--- src/rtl/proc_pkg.sv ---
// Shared processor definitions: opcode values, instruction field positions,
// sequencer state encoding and small decode helpers.
package proc_pkg;

  localparam int INSTR_W     = 32;
  localparam int DELAY_CNT_W = 4;

  // Instruction field bit positions
  localparam int OPER_MSB     = 31;
  localparam int OPER_LSB     = 27;
  localparam int RDST_MSB     = 26;
  localparam int RDST_LSB     = 22;
  localparam int RSRC1_MSB    = 21;
  localparam int RSRC1_LSB    = 17;
  localparam int IMM_MODE_BIT = 16;
  localparam int RSRC2_MSB    = 15;
  localparam int RSRC2_LSB    = 11;
  localparam int ISRC_MSB     = 15;
  localparam int ISRC_LSB     = 0;

  // Opcodes: 0..11 go to the datapath, 19..30 are treated as NOP
  localparam logic [4:0] OP_LAST_DATAPATH = 5'd11;
  localparam logic [4:0] OP_JMP           = 5'd12;
  localparam logic [4:0] OP_JZ            = 5'd13;
  localparam logic [4:0] OP_JNZ           = 5'd14;
  localparam logic [4:0] OP_JC            = 5'd15;
  localparam logic [4:0] OP_JNC           = 5'd16;
  localparam logic [4:0] OP_JS            = 5'd17;
  localparam logic [4:0] OP_JOV           = 5'd18;
  localparam logic [4:0] OP_HALT          = 5'd31;

  typedef enum logic [2:0] {
    ST_IDLE,
    ST_FETCH,
    ST_DECODE,
    ST_EXECUTE,
    ST_DELAY,
    ST_NEXT,
    ST_HALT
  } seq_state_e;

  function automatic logic [4:0] get_oper(input logic [INSTR_W-1:0] instr);
    return instr[OPER_MSB:OPER_LSB];
  endfunction

  function automatic logic [15:0] get_isrc(input logic [INSTR_W-1:0] instr);
    return instr[ISRC_MSB:ISRC_LSB];
  endfunction

  function automatic logic is_datapath_op(input logic [4:0] op);
    return (op <= OP_LAST_DATAPATH);
  endfunction

  // Branch decision; anything that is not a jump (including NOPs) is not taken
  function automatic logic jump_taken(input logic [4:0] op, input logic z,
                                      input logic s, input logic c, input logic o);
    logic taken;
    case (op)
      OP_JMP:  taken = 1'b1;
      OP_JZ:   taken = z;
      OP_JNZ:  taken = ~z;
      OP_JC:   taken = c;
      OP_JNC:  taken = ~c;
      OP_JS:   taken = s;
      OP_JOV:  taken = o;
      default: taken = 1'b0;
    endcase
    return taken;
  endfunction

endpackage

--- src/rtl/seq_delay_counter.sv ---
// Down-counter timing the post-execute wait. done is high on the last
// wait cycle (count of 1), and also at 0 so a stray entry can never lock up.
module seq_delay_counter
  import proc_pkg::*;
(
  input  logic                   clock,
  input  logic                   system_reset,
  input  logic                   load,
  input  logic [DELAY_CNT_W-1:0] load_value,
  input  logic                   decrement,
  output logic                   done
);

  logic [DELAY_CNT_W-1:0] count_q;
  logic [DELAY_CNT_W-1:0] count_d;

  // Next count: load wins over decrement, saturate at zero
  always_comb begin
    count_d = count_q;
    if (load) begin
      count_d = load_value;
    end else if (decrement && (count_q != '0)) begin
      count_d = count_q - 1'b1;
    end
  end

  // Count register with synchronous reset
  always_ff @(posedge clock) begin
    if (system_reset) begin
      count_q <= '0;
    end else begin
      count_q <= count_d;
    end
  end

  assign done = (count_q <= DELAY_CNT_W'(1));

endmodule

--- src/rtl/instr_sequencer.sv ---
// Instruction sequencer: fetches 32-bit words, holds them in ir for the
// datapath, strobes exec_en for datapath ops, resolves jumps from flags and
// advances pc. All outputs come straight from flops.
module instr_sequencer
  import proc_pkg::*;
#(
  parameter int ADDR_W     = 8,
  parameter int EXEC_DELAY = 2
) (
  input  logic              clock,
  input  logic              system_reset,
  input  logic              start,
  output logic              imem_en,
  output logic [ADDR_W-1:0] imem_addr,
  input  logic [31:0]       imem_rdata,
  input  logic              flag_zero,
  input  logic              flag_sign,
  input  logic              flag_carry,
  input  logic              flag_overflow,
  output logic [31:0]       ir,
  output logic              exec_en,
  output logic [ADDR_W-1:0] pc,
  output logic              busy,
  output logic              halted
);

  localparam logic [DELAY_CNT_W-1:0] DELAY_LOAD = DELAY_CNT_W'(EXEC_DELAY);
  localparam bit                     HAS_DELAY  = (EXEC_DELAY > 0);

  seq_state_e        state_q, state_d;
  logic [ADDR_W-1:0] pc_q, pc_d;
  logic [31:0]       ir_q, ir_d;
  logic              taken_q, taken_d;
  logic              exec_en_q, exec_en_d;
  logic              imem_en_q, imem_en_d;
  logic [ADDR_W-1:0] imem_addr_q, imem_addr_d;
  logic              busy_q, busy_d;
  logic              halted_q, halted_d;

  logic              dly_load;
  logic              dly_dec;
  logic              dly_done;
  logic [4:0]        ir_op;
  logic [ADDR_W-1:0] jump_target;

  assign ir_op       = get_oper(ir_q);
  // isrc is 16 bits; the cast truncates or zero-extends to the pc width
  assign jump_target = ADDR_W'(get_isrc(ir_q));

  seq_delay_counter u_delay (
    .clock        (clock),
    .system_reset (system_reset),
    .load         (dly_load),
    .load_value   (DELAY_LOAD),
    .decrement    (dly_dec),
    .done         (dly_done)
  );

  // Next-state, pc/ir update and output decode; outputs are decoded from the
  // next state so that they are registered and line up with the state
  always_comb begin
    state_d  = state_q;
    pc_d     = pc_q;
    ir_d     = ir_q;
    taken_d  = taken_q;
    dly_load = 1'b0;
    dly_dec  = 1'b0;

    case (state_q)
      ST_IDLE, ST_HALT: begin
        if (start) begin
          state_d = ST_FETCH;
          pc_d    = '0;
          taken_d = 1'b0;
        end
      end
      ST_FETCH: begin
        state_d = ST_DECODE;
      end
      ST_DECODE: begin
        ir_d    = imem_rdata;
        state_d = ST_EXECUTE;
      end
      ST_EXECUTE: begin
        taken_d = 1'b0;
        if (is_datapath_op(ir_op)) begin
          if (HAS_DELAY) begin
            dly_load = 1'b1;
            state_d  = ST_DELAY;
          end else begin
            state_d  = ST_NEXT;
          end
        end else if (ir_op == OP_HALT) begin
          state_d = ST_HALT;
        end else begin
          // Jumps and NOPs; NOP opcodes are never taken
          taken_d = jump_taken(ir_op, flag_zero, flag_sign, flag_carry, flag_overflow);
          state_d = ST_NEXT;
        end
      end
      ST_DELAY: begin
        dly_dec = 1'b1;
        if (dly_done) begin
          state_d = ST_NEXT;
        end
      end
      ST_NEXT: begin
        pc_d    = taken_q ? jump_target : pc_q + ADDR_W'(1);
        state_d = ST_FETCH;
      end
      default: begin
        state_d = ST_IDLE;
      end
    endcase

    imem_en_d   = (state_d == ST_FETCH);
    imem_addr_d = pc_d;
    exec_en_d   = (state_d == ST_EXECUTE) && is_datapath_op(get_oper(ir_d));
    busy_d      = (state_d != ST_IDLE) && (state_d != ST_HALT);
    halted_d    = (state_d == ST_HALT);
  end

  // FSM state and registered outputs; reset overrides everything
  always_ff @(posedge clock) begin
    if (system_reset) begin
      state_q     <= ST_IDLE;
      pc_q        <= '0;
      ir_q        <= '0;
      taken_q     <= 1'b0;
      exec_en_q   <= 1'b0;
      imem_en_q   <= 1'b0;
      imem_addr_q <= '0;
      busy_q      <= 1'b0;
      halted_q    <= 1'b0;
    end else begin
      state_q     <= state_d;
      pc_q        <= pc_d;
      ir_q        <= ir_d;
      taken_q     <= taken_d;
      exec_en_q   <= exec_en_d;
      imem_en_q   <= imem_en_d;
      imem_addr_q <= imem_addr_d;
      busy_q      <= busy_d;
      halted_q    <= halted_d;
    end
  end

  assign imem_en   = imem_en_q;
  assign imem_addr = imem_addr_q;
  assign ir        = ir_q;
  assign exec_en   = exec_en_q;
  assign pc        = pc_q;
  assign busy      = busy_q;
  assign halted    = halted_q;

endmodule
--- config.mk ---
export PLATFORM = asap7
export DESIGN_NAME = instr_sequencer
export DESIGN_NICKNAME = d
export VERILOG_FILES = /design/src/rtl/proc_pkg.sv /design/src/rtl/seq_delay_counter.sv /design/src/rtl/instr_sequencer.sv
export SDC_FILE = /design/constraint.sdc
export NUM_CORES = 1
export LEC_CHECK = 0
export BUFFER_PORTS_ARGS = -buffer_cell BUFx3_ASAP7_75t_R
export CAP_MARGIN = 0
export CORE_MARGIN = 1.5
export CORE_UTILIZATION = 40
export CORNER = BC
export CTS_BUF_LIST = BUFx8_ASAP7_75t_R
export CTS_CLUSTER_DIAMETER = 50
export DETAILED_ROUTE_END_ITERATION = 8
export PLACE_DENSITY_LB_ADDON = 0.1
export SYNTH_ARGS = -nofsm -noshare
export SYNTH_HDL_FRONTEND = slang
export SYNTH_SLANG_ARGS = --single-unit
--- constraint.sdc ---
# times in ps, capacitances in fF
create_clock -name clock -period 430 [get_ports clock]
set_input_delay 21.5 -clock clock [delete_from_list [all_inputs] [get_ports clock]]
set_output_delay 21.5 -clock clock [all_outputs]
set_load 2 [all_outputs]
Word-level counts from Yosys, hierarchy flattened
Cells that the tools add are included.

Register bits after elaboration: 52. Memory bits (read-only): 0. Bits in latches: 0. Memories: 0. Bits in writable memories: 0. Bits of input ports: 39. Word-level logic and storage cells: 69.

Order comparisons: 3. Reductions and logical operators: 13. Mux-type cells: 19. Equality and inequality tests: 19. Shifts and indexed selects: 0. $add $sub $neg: 2. Bitwise logic cells: 2. Div/mod/pow operators: 0. Multipliers: 0.

Operator list (count): $mux 32 (1); $eq 5x4->1 const B (4); $eq 5x5->1 const B (4); $pmux 3 s6 (1); $mux 8 (2); $pmux 8 s2 (1); $eq 3x3->1 const B (4); $le 5x4->1 const B (2); $eq 3x2->1 const B (3); $add 8x1->8 const B (1); $mux 2 (4); $pmux 1 s7 (1); $eq 3x1->1 const B (2); $mux 1 (6); $mux 3 (2); $reduce_bool 2->1 (3); $le 4x1->1 const B (1); $reduce_and 2->1 (2); $reduce_bool 4->1 (1); $reduce_or 2->1 (2); $sub 4x1->4 const B (1); $logic_and 1x1->1 (3); $logic_not 3->1 (1); $ne 3x3->1 const B (1); 4 further kinds (5).

Depth between registers and ports, before layout
Gate-level depths: netlist of the first run.

Depth after elaboration: 6. Depth in mapped cells: 6. Mapped depth without buffers: 4.

Hierarchy
Synthesis of the first run repeated with hierarchy kept, for this count alone.

Cell total of the unflattened synthesis: 312. Area total of the unflattened synthesis: 37.923 um^2.

By module, submodules not included: instr_sequencer (area each 34.569 um^2, instances 1, cells each 287, sequential area each 13.997 um^2); seq_delay_counter (area each 3.353 um^2, instances 1, cells each 25, sequential area each 1.166 um^2).

Worst setup path after synthesis of the first run
OpenSTA, ideal clock, no wires.

Path kind: register to register. Start: register state_q[2]. End: register ir_q[30], in the netlist ir[30]. Required time: 414.8 ps. Data arrival time: 156.1 ps. Period minus slack after synthesis: 171.3 ps. Setup slack: 258.7 ps. Stages on the path, launching flop included: 7. Setup time: 15.2 ps. Path through: DFFHQNx1 -> INVx2 -> OR3x1 -> BUFx3 -> BUFx6f -> NAND2x1 -> OA211x2.

Longest elaborated chain between the ends: 2.

RTL lines: start, declared (line instr_sequencer.sv:30) `seq_state_e state_q, state_d;`; start signal, assigned (line instr_sequencer.sv:136) `state_q <= state_d;`; $eq 3x2->1 (line instr_sequencer.sv:69) `case (state_q)`; $mux 32 (line instr_sequencer.sv:69); end signal, assigned (line instr_sequencer.sv:138) `ir_q <= ir_d;`; end, declared (line instr_sequencer.sv:32) `logic [31:0] ir_q, ir_d;`.

No other way between the ends. A chain may end at the register's enable or synchronous reset.

Final worst setup path of the first run
Start: register state_q[2]. End: register ir_q[27], in the netlist ir[27].

Same word-level chain as after synthesis.

==> results summary, run 1 <==
The clock transition at the registers of the reported paths came out at 15 ps. The final number of setup-violating endpoints is 0. Data on the critical path is required at its endpoint by 459 ps. The fmax is 3.68 GHz.

Dividing the synthesized area by the synthesized cell count gives 0.123 um2. The count of buffers added on input and output ports is 90. The final weighted congestion in routability-driven placement is 0.551.

The DRC violations left is 0. VDD sags by at most 2250 uV. In the post-synthesis netlist, the biggest area contributors are DFFHQNx1, OA211x2, NAND2x1, INVx1, BUFx2. The design draws 0.502 mW. The post-synthesis compound-gate area fraction is 0.242.

The min-delay analysis places its worst path in the category in2reg. Using the TritonRoute via totals, the vias-per-cell ratio works out to 6.35. The number of nets still failing antenna checks after routing came out at 0.

Measured along the x axis, the die boundary spans 12.7 um. The power dissipated by switching net loads is 0.146 mW. STA classifies the critical path endpoint as a flip-flop. Before CTS, the worst setup slack after placement is 161 ps. The effective utilization at floorplan came out at 0.412. The reg2reg setup slack came out at 158 ps. The fraction of the cycle the final worst path needs is 0.633. The count of placed standard cells including taps is 439. In this run the tightest slew margin relative to its limit is 0.322.

The number of global-route vias before repair came out at 2723. After the last flow step, the layout net total stands at 417. Setup repair after global routing left no endpoint under its margin. The final critical path time including I/O delays and setup came out at 272 ps. The area share of the largest cell type after synthesis came out at 0.403. The clock passes through at most 2 buffers. The biggest area contributor in the post-synthesis netlist is DFFHQNx1. The post-synthesis sequential element count came out at 52. The H-tree level count is 2. Clock tree synthesis found a total of 52 sinks.

The CTS buffer count came out at 5. On the final layout, the worst clock skew is 2.21 ps. The total of fill cells in the finished design came out at 508.

The final count of hold timing violations is 0. After technology mapping, the gate count stands at 305. The fraction of layout instances using a drive strength above 1 came out at 0.433.

The summed negative setup slack over all endpoints came out at 0 ps. The number of optimization iterations in the first detailed-route pass came out at 2. The placeable core region came out at 91.3 um2. Of the total synthesized cell area, the portion taken by full adders, half adders and majority gates is 0. The launching element type of the critical path is a flip-flop. The final non-filler cell total came out at 449. The cell area after synthesis is 37.6 um2.

The relative contribution of combinational cells to total power is 0.290. The post-cts repair resize count came out at 0. Entering global routing, the biggest net connects 66 pins. The portion of total power attributed to sequential cells is 0.478. The routed via count came out at 2851. The number of max-cap violations came out at 0. Summing all multi-input logic gate instances after layout gives 17.8 um2. The sequential-to-total area share from yosys stat is 0.403. The area fraction in and, or, nand and nor cells after synthesis is 0.222.

The number of design-rule violations left by the first detailed-router iteration came out at 117. The endpoint arrival time on the critical path is 301 ps. The power share of the clock group came out at 0.232. The sequential cells in the finished layout cover a total of 15.2 um2. The tree is rooted in a BUFx8.

The insertion delay to the later sink of the worst-skew pair is 38 ps. The critical-path maximum fanout is 65. The post-CTS setup buffer count is 0. For the pin with the worst max-slew slack, the measured transition is 217 ps.

Of the total synthesized cell area, the portion taken by XOR and XNOR cells is 0.00853. The number of warnings reported in the yosys synthesis log came out at 1. For this run, the total global-route usage over all layers was measured as 0.0596.

The flow ran to the end, and the final reports show no timing, DRC or antenna violations. The max-slew violation count is 0. The first-pass GRT wire length came out at 1280 um. The number of antenna cells inserted is 0. After synthesis, the largest family of logic cells by area is compound AO/OA/AOI/OAI gates. The fraction of power spent switching nets is 0.292. The synthesis-to-layout area growth came out at 23.7%. The critical path in this run is classified as reg2reg.

The average routed wire per standard cell is 1.81 um. The total internal power came out at 0.355 mW. After floorplanning, the core was divided into 35 placement rows. The floorplan step defined a die boundary enclosing 161 um2. The net count after synthesis came out at 344.

The HPWL after detailed placement is 609 um. TritonCTS built the clock tree. The utilization of the core after routing is 0.509. The vertical die dimension is 12.7 um. The distinct cell type count of the synthesized netlist is 29. The aggregate routed wire length came out at 812 um. The total overflow left after global routing is 0. The power per cell area is 10800 nW/um2. The number of I/O pins came out at 91. In the post-route analysis, the smallest setup slack over all paths is 158 ps. The analysis attributes to cell leakage a power of 30.2 nW.
[power groups by stage]
stage,Combinational (mW),Clock (mW),Sequential (mW)
floorplan,0.109,0,0.239
global placement,0.145,0,0.246
detailed placement,0.145,0,0.246
CTS,0.147,0.119,0.240
global route,0.153,0.123,0.241
finish,0.145,0.116,0.240
[critical path: stages, from the launching register on]
cell and delay (ps):
DFFHQNx1 72, INVx2 25, OR3x2 90, NAND2x1 27, OA211x2 23
[timing repair]
item	4_1_cts	5_1_grt
setup endpoints to repair	0	0
hold buffers	2	0
endpoints found under the hold margin	2	0
[synth_stat cells]
cell      number
AO33x2         1
AO222x2        1
BUFx3          2
OR5x1          2
DFFHQNx1      52
INVx1         55
XNOR2x2        2
OAI22x1        2
AO21x1         4
OA211x2       37
OAI21x1        4
AOI211x1       3
OR4x2          1
OR2x2          2
INVx2          1
AO221x1        1
NOR2x1         6
AO32x1        12
AND4x1         8
NAND2x1       40
AND3x1        10
OA21x2        10
BUFx6f         4
OR4x1          4
AND2x2         9
AND5x1         1
BUFx2         20
AO22x1         2
OR3x1          9
[final timing paths]
| path | startpoint | to | depth (start not counted) |
|---|---|---|---|
| max reg2reg | state_q[2] | ir[27] | 4 |
| max | state_q[2] | ir[27] | 4 |
| min | imem_rdata[26] | ir[26] | 2 |
| min reg2reg | u_delay.count_q[3] | u_delay.count_q[3] | 2 |
[metal layers]
metal	routed length, um	vias up	track usage
M7	0	-	0
M6	0	0	0
M5	42	0	0.0244
M4	103	46	0.0401
M3	354	158	0.107
M2	310	1462	0.123
M1	-	1185	-
[stage by stage]
stage	hold slack (ps)	cell area, um2
CTS	1.55	46.5
global placement	35.7	45.3
finish	1.63	46.5
floorplan	17.3	37.6
detailed placement	36.0	45.3
global route	0.0499	46.5
[layout make-up]
class                           instances  area share
Clock buffer                            5      0.0188
Clock inverter                          3     0.00376
Inverter                               56      0.0530
Multi-Input combinational cell        171       0.382
Sequential cell                        52       0.326
Tap cell                               70      0.0439
Timing Repair Buffer                   92       0.172
[flip-flops by register name (all words and copies together) (netlist names)]
register / flops
busy: 1
exec_en: 1
imem_addr: 8
taken_q: 1
imem_en: 1
ir: 32
state_q: 3
halted: 1
u_delay.count_q: 4
[cell usage in the layout, fill, tap and decap left out, drive strengths merged]
cell,instances
BUF,97
INV,59
DFFHQN,52
NAND2,40
OA211,37
AO32,12
AND3,10
OA21,10
AND2,9
OR3,9
AND4,8
NOR2,6
OR4,5
OAI21,4
AO21,4
AOI211,3
AO22,2
OR5,2
XNOR2,2
OR2,2
OAI22,2
AO221,1
AO222,1
AO33,1
AND5,1
[cells by family (layout without fill, tap and decap cells)]
group	count (synthesis)	in the layout
xor gates and xnor gates	2	2
and+or+nand+nor	92	92
buffers and inverters	82	156
AOI/OAI and AO/OA	77	77
DFF	52	52
Note: power is estimated with default switching activity, not from simulation.
==> run 2, diff against run 1 <==
==> constraint.sdc (replaced) <==
# times in ps, capacitances in fF
create_clock -name clock -period 280 [get_ports clock]
set_input_delay 14 -clock clock [delete_from_list [all_inputs] [get_ports clock]]
set_output_delay 14 -clock clock [all_outputs]
set_load 2 [all_outputs]
==> run 2 against run 1 <==
Sequential share of layout area shrank 2.0 points. Non-clock buffer count up 40. Flip-flop and latch count did not move. Critical path type unchanged. Cell area rose by 6.7%. Critical endpoint is now exec_en. Global-route usage increased by 0.25 points. Largest power group unchanged. Largest cell class unchanged.
==> results summary, run 2 (synthesized netlist as in run 1, its figures left out) <==
The flow ran to the end, and the final reports show no timing, DRC or antenna violations. The fraction of power spent switching nets was 0.295 (+0.00321). The net count of the finished layout came out at 457 (+9.6%). The aggregate routed wire length came out at 830 um (+2.2%). The max-slew headroom at the worst pin is 0.666 (+0.344). The fmax came out at 4.94 GHz (+34%). The largest net degree at the start of global routing came to 28 (-58%). The number of I/O pins is 91 (unchanged).

The number of optimization iterations in the first detailed-route pass is 2 (unchanged). The required time at the worst-slack endpoint is 311 ps (-148 ps). The largest clock skew in the final design came out at 2.32 ps (+0.113 ps). The total die area is 161 um2 (unchanged).

The total power draw came out at 0.780 mW (+55%). The maximum vdd drop is 4520 uV (+100%). The origin of the worst min-delay path is imem_rdata[11]. The overall die width is 12.7 um (unchanged). The total internal power came to 0.549 mW (+55%). The placement row count came out at 35 (unchanged). The first-pass GRT wire length is 1340 um (+4.8%). The family of cells with the greatest summed delay on the critical path is simple AND/OR/NAND/NOR gates.

The footprint of the multi-input gates was 17.8 um2 (unchanged). Walking the worst path, the cells encountered are BUFx3 > OR3x2 > BUFx6f > OR4x1 > BUFx2 > INVx1. In the layout the commonest cells are BUFx3, INVx1, DFFHQNx1. The reg2reg setup slack is 77 ps (-81 ps). Setup repair after global routing left no endpoint under its margin. The final weighted congestion in routability-driven placement is 0.542 (-1.6%). The max-slew violation count came out at 0 (unchanged).

The critical path buffer and inverter count came to 4 (+3). The CTS buffer count came to 5 (unchanged). The final global-route overflow total is 0 (unchanged). The fraction of the cycle the final worst path needs is 0.724 (+0.0909). The static power due to leakage is 32.6 nW (+7.9%). The total routing usage reported by global routing came to 0.0621 (+0.00248).

The H-tree level count came out at 2 (unchanged). The worst setup path is of the reg2reg kind. The path with the worst hold slack has its endpoint at ir[11]. The depth of the worst register-to-register path came out at 6 (+2). The endpoint identified for the worst register-to-register timing path is exec_en.

The number of global-route vias before repair came out at 2928 (+7.5%). The number of sinks driven by the clock tree is 52 (unchanged). The DRC violations left is 0 (unchanged). The final count of hold timing violations is 0 (unchanged).

The depth of the worst hold-timing path is 3 (+1). The routed via count came out at 3062 (+7.4%). The cell sitting at the root of the clock tree is a BUFx8. The power share of the clock group is 0.231 (about the same). The relative contribution of combinational cells to total power is 0.308 (+0.018). The synthesis-to-layout area growth came out at 32.0%. The fraction of layout instances using a drive strength above 1 is 0.487 (+0.0542). The vertical die dimension came out at 12.7 um (unchanged). STA classifies the critical path endpoint as a flip-flop. The final number of setup-violating endpoints is 0 (unchanged). The number of max-cap violations came out at 0 (unchanged). The maximum buffer depth of the clock tree came out at 2 (unchanged). The critical-path maximum fanout is 27 (-58%). The average routed wire per standard cell is 1.70 um (-6.1%). The final critical path time including I/O delays and setup is 203 ps (-69.4 ps). The actual transition at the worst max-transition pin came to 107 ps (-110 ps). The count of port buffers added during placement is 90 (unchanged). The effective utilization at floorplan is 0.412 (unchanged). The delay of the slowest critical-path stage came out at 50 ps (-40 ps).

The total of fill cells in the finished design is 486 (-4.3%). The placeable core region was 91.3 um2 (unchanged). The flip-flop count of the largest register after layout was 32 (unchanged). The power dissipated by switching net loads came out at 0.230 mW (+57%). The wire length on M4 is 92 um (-11%). The M2 layer wirelength in the final routing came to 329 um (+6.1%).

The worst register-to-register path begins at state_q[1]. The portion of total power attributed to sequential cells came to 0.462 (-0.016). The worst hold slack after final layout came out at 6.23 ps (+4.61 ps).

The number of nets still failing antenna checks after routing is 0 (unchanged). The post-CTS setup buffer count is 0 (unchanged). The path class of the tightest hold or removal check is in2reg. The launching element type of the critical path is a flip-flop. The combined flip-flop and latch cell area is 15.2 um2 (unchanged). The CTS tree is done. The insertion delay to the later sink of the worst-skew pair is 38 ps (about the same). The endpoint arrival time on the critical path is 234 ps (-67 ps). In this run the worst setup path begins at state_q[1].

The HPWL after detailed placement is 623 um (+2.2%). The power per cell area was 15700 nW/um2 (+46%). The library cell used most frequently in the layout, excluding fill and tap cells, is BUFx3. The summed negative setup slack over all endpoints is 0 ps (unchanged). The clock transition at the registers of the reported paths is 16 ps (about the same).

Among all stages on the critical path, the largest delay is contributed by OR3x2. The number of vias per cell after detailed routing is 6.26 (-1.4%). The number of antenna cells inserted is 0 (unchanged). The number of design-rule violations left by the first detailed-router iteration is 55 (-53%).

The total M3 wirelength after detailed routing came to 374 um (+5.6%).
==> run 2: cell count changes in the layout (fill, tap and decap cells not counted), sizes merged <==
| cell | change |
|---|---|
| BUF | +40 |
==> run 2: stage by stage <==
| step | worst slack (ps) | utilization | instances | area (um2) |
|---|---|---|---|---|
| after global routing | 68.2 | 0.543 | 489 | 49.6 |
| after global placement | 85.3 | 0.503 | 445 | 46.0 |
| after floorplan | 109 | - | 305 | 37.6 |
| final | 77.4 | 0.543 | 489 | 49.6 |
| after detailed placement | 83.0 | 0.503 | 445 | 46.0 |
| after CTS | 78.9 | 0.543 | 489 | 49.6 |
==> run 2: worst max path at each step <==
stage / to / slack [ps] / cells after the start
after floorplan: ir[30] / 109 / 6
after global placement: ir[4] / 85 / 5
after detailed placement: ir[6] / 83 / 5
after CTS: exec_en / 79 / 6
after global routing: exec_en / 68 / 6
final: exec_en / 77 / 6
==> run 2: worst reg2reg max path, stage by stage (launching register included) <==
cell	delay (ps)
DFFHQNx1	35
BUFx3	23
OR3x2	50
BUFx6f	38
OR4x1	31
BUFx2	14
INVx1	5
==> run 2: final cells by class <==
type | count | area share
Clock buffer | 5 | 0.0176
Clock inverter | 3 | 0.00353
Inverter | 56 | 0.0496
Multi-Input combinational cell | 171 | 0.358
Sequential cell | 52 | 0.306
Tap cell | 70 | 0.0411
Timing Repair Buffer | 132 | 0.224
==> run 2: repair_timing <==
action,4_1_cts,5_1_grt
endpoints found under the hold margin,36,0
endpoints found under the setup margin,0,0
hold buffers,36,0
resized for setup,0,0
==> run 2: per-layer routing <==
layer,vias to the layer above,track usage,share of wire
M7,-,0,0
M6,0,0,0
M5,0,0.0216,0.041
M4,48,0.0349,0.11
M3,169,0.115,0.45
M2,1580,0.133,0.40
M1,1265,-,-
==> run 2: power groups by stage <==
stage | logic (mW) | clock network [mW] | registers [mW]
after detailed placement | 0.229 | 0 | 0.370
after CTS | 0.241 | 0.183 | 0.361
after floorplan | 0.168 | 0 | 0.366
final | 0.240 | 0.180 | 0.360
after global routing | 0.252 | 0.189 | 0.362
after global placement | 0.228 | 0 | 0.370
==> run 3, diff against run 2 <==
--- a/config.mk
+++ b/config.mk
@@ -5,6 +5,7 @@
 export SDC_FILE = /design/constraint.sdc
 export NUM_CORES = 1
 export LEC_CHECK = 0
+export ABC_AREA = 1
 export BUFFER_PORTS_ARGS = -buffer_cell BUFx3_ASAP7_75t_R
 export CAP_MARGIN = 0
 export CORE_MARGIN = 1.5
==> constraint.sdc (replaced) <==
# times in ps, capacitances in fF
create_clock -name clock -period 200 [get_ports clock]
set_input_delay 10 -clock clock [delete_from_list [all_inputs] [get_ports clock]]
set_output_delay 10 -clock clock [all_outputs]
set_load 2 [all_outputs]
==> run 3 against run 2 <==
Combinational power is 60% higher. Hold slack worse by 5.3 ps. Count of clock-buffer cells in the layout stayed put. Power is 45% higher. Setup slack worse by 47 ps. First-iteration DRC count is 42% lower. Critical path depth stayed put. Flip-flop and latch count stayed put. Clock power is 35% higher. Utilization is 2.7 points higher. Synthesized area is 0.58% higher. Largest cell class unchanged.
==> results summary, run 3 <==
The CTS tree is done. After synthesis, the cell types taking the most area are DFFHQNx1, OA21x2, INVx1, NAND2x1, NOR2x1. The post-synthesis sequential element count came to 52 (unchanged). The final worst-path setup slack came out at 30.5 ps (-46.9 ps). The endpoint arrival time on the critical path came out at 199 ps (-34 ps). The cell taking the most area after synthesis is DFFHQNx1. The total die area is 162 um2 (+0.44%). STA classifies the critical path endpoint as a flip-flop. The fmax came out at 5.90 GHz (+20%). The clock transition at the registers of the reported paths came out at 14 ps (-2 ps).

The placement row count is 35 (unchanged). The largest clock skew in the final design came out at 2.13 ps (-0.192 ps). The net count of the finished layout is 492 (+7.7%). The HPWL after detailed placement is 632 um (+1.4%). The number of max-cap violations came out at 0 (unchanged). The number of warnings reported in the yosys synthesis log came out at 1 (unchanged).

The maximum vdd drop was 6680 uV (+48%). The post-cts repair resize count came to 0 (unchanged). The most common flop cell mapped by yosys is DFFHQNx1.

The routed via count came to 2932 (-4.2%). The required time at the worst-slack endpoint came out at 230 ps (-81 ps). The total routing usage reported by global routing was 0.0622 (+0.000140). The number of antenna cells inserted came out at 0 (unchanged).

The share of async-settable or async-resettable flops after synthesis came out at 0 (unchanged). The actual transition at the worst max-transition pin came out at 69.7 ps (-37.1 ps). The count of port buffers added during placement came to 90 (unchanged). The tightest min-delay check is of the in2reg type. The max-slew violation count came out at 0 (unchanged). Setup repair after global routing left no endpoint under its margin. The H-tree level count came out at 2 (unchanged). The cell area after synthesis is 37.8 um2 (+0.58%). The launching element type of the critical path is a flip-flop. The cell count after synthesis is 309 (+1.3%). The placeable core region came out at 91.3 um2 (unchanged).

The final count of hold timing violations is 0 (unchanged). The sequential-to-total area share from yosys stat was 0.401 (-0.00233). The final number of setup-violating endpoints is 0 (unchanged). The combined flip-flop and latch cell area is 15.2 um2 (unchanged).

The synthesis-to-layout area growth is 37.9%. The run finished with clean final reports. The depth of the worst register-to-register path came out at 6 (unchanged). The depth of the worst hold-timing path came to 4 (+1). The average routed wire per standard cell came to 1.56 um (-7.9%). The post-synthesis average cell area came out at 0.122 um2 (-0.72%).

The effective utilization at floorplan came to 0.414 (+0.00240). The fraction of the cycle the final worst path needs came out at 0.847 (+0.124). The number of design-rule violations left by the first detailed-router iteration is 32 (-42%). The summed negative setup slack over all endpoints is 0 ps (unchanged). By count the netlist is led by OA21x2, DFFHQNx1, INVx1. The footprint of the multi-input gates is 18.2 um2 (+2.4%). The worst slack at placement is 27.0 ps (-56.1 ps). The area share of the largest cell type after synthesis is 0.401 (-0.00233).

The critical-path maximum fanout came out at 12 (-56%). The maximum buffer depth of the clock tree came to 2 (unchanged). The largest net degree at the start of global routing was 25 (-11%).

The DRC violations left is 0 (unchanged). The post-CTS setup buffer count was 0 (unchanged). The number of optimization iterations in the first detailed-route pass came out at 3 (+1). In the post-synthesis netlist, the cell with the most instances is OA21x2. The reg2reg setup slack came out at 31 ps (-47 ps). The max-slew headroom at the worst pin came to 0.782 (+0.116).

The insertion delay to the later sink of the worst-skew pair came out at 37 ps (about the same). The fraction of layout instances using a drive strength above 1 came out at 0.567 (+0.0805). The number of nets still failing antenna checks after routing is 0 (unchanged). The distinct cell type count of the synthesized netlist was 27 (-6.9%). The tree is rooted in a BUFx8. The power per cell area is 21700 nW/um2 (+38%). The total of fill cells in the finished design came to 480 (-1.2%).

The CTS buffer count is 5 (unchanged). The net count after synthesis was 348 (+1.2%). The critical path is of the reg2reg type. The library cells used most frequently in the layout, excluding fill and tap cells, are BUFx3, OA21x2, BUFx2. The aggregate routed wire length came out at 818 um (-1.4%). The final critical path time including I/O delays and setup was 169 ps (-33.1 ps). The final weighted congestion in routability-driven placement came out at 0.541 (-0.35%). The flip-flop count of the largest register after layout came out at 32 (unchanged). The static power due to leakage was 35.9 nW (+10%).

The number of global-route vias before repair is 2950 (+0.75%). The number of I/O pins is 91 (unchanged). The vertical die dimension is 12.7 um (+0.22%). The number of sinks driven by the clock tree is 52 (unchanged). The first-pass GRT wire length came to 1340 um (-0.22%). Leaving out fill and tap cells, the most frequent cell in the layout is BUFx3. The overall die width is 12.7 um (+0.22%).

The final global-route overflow total is 0 (unchanged). The number of vias per cell after detailed routing came out at 5.61 (-10%).
-- run 3: changes by cell type after synthesis, moves of 5 or more --
cell / delta
AND4x1: -8
INVx2: +7
AO32x1: -12
OA211x2: -36
NAND3x1: +5
NAND2x1: -20
AO21x1: +11
AOI21x1: +13
NOR2x1: +14
OR3x1: -9
OA21x2: +54
AND3x1: -5
-- run 3: logic make-up after synthesis --
kind of cell / Yosys count / synth area share
buf+inv: 81 / 0.118
compound gates: 103 / 0.286
flops: 52 / 0.401
xor+xnor: 5 / 0.0212
simple gates: 68 / 0.174
-- run 3: where the power goes --
part	internal, mW	leakage [nW]	switching, mW
logic	0.209	26.6	0.175
clock network	0.117	0.810	0.127
registers	0.477	8.52	0.0259
total	0.803	35.9	0.327
-- run 3: final cells by class --
class	count	share of cell area
multi-input cells	176	0.349
flip-flops and latches	52	0.291
repair buffers	158	0.250
inverters	60	0.0526
well taps	70	0.0391
clock buffers	5	0.0168
clock inverters	2	0.00196
-- run 3: final timing paths --
path | endpoint | startpoint
worst max register to register | busy | state_q[2]
worst max-delay path | busy | state_q[2]
worst min-delay path | exec_en | imem_rdata[30]
worst min register to register | ir[31] | ir[31]
-- run 3: stage by stage --
| step | instance area [um2] | hold slack (ps) | utilization | power [mW] | instances |
|---|---|---|---|---|---|
| 6_report | 52.1 | 0.957 | 0.571 | 1.13 | 523 |
| 5_1_grt | 52.1 | 1.62 | 0.571 | 1.17 | 523 |
| 4_1_cts | 52.1 | 0.578 | 0.571 | 1.14 | 523 |
| 3_5_place_dp | 46.9 | 26.2 | 0.513 | 0.878 | 457 |
| 3_3_place_gp | 46.9 | 26.2 | 0.513 | 0.879 | 457 |
| 2_1_floorplan | 37.8 | 15.6 | - | 0.769 | 309 |
-- run 3: routing by layer --
layer | GRT usage | routed length [um] | share of wire
M2 | 0.127 | 311 | 0.38
M5 | 0.0230 | 45 | 0.055
M6 | 0 | 0 | 0
M4 | 0.0357 | 88 | 0.11
M3 | 0.120 | 372 | 0.45
M7 | 0 | 0 | 0
-- run 3: worst max-delay path: stages (launching register included) --
cell,delay (ps)
DFFHQNx1,51
AND3x1,38
BUFx3,27
AOI211x1,12
NAND2x1,12
OAI21x1,13
OAI21x1,9
-- run 3: repair_timing --
item / CTS / global route
hold buffers: 59 / 0
setup endpoints to repair: 0 / 0
hold endpoints to repair: 31 / 0
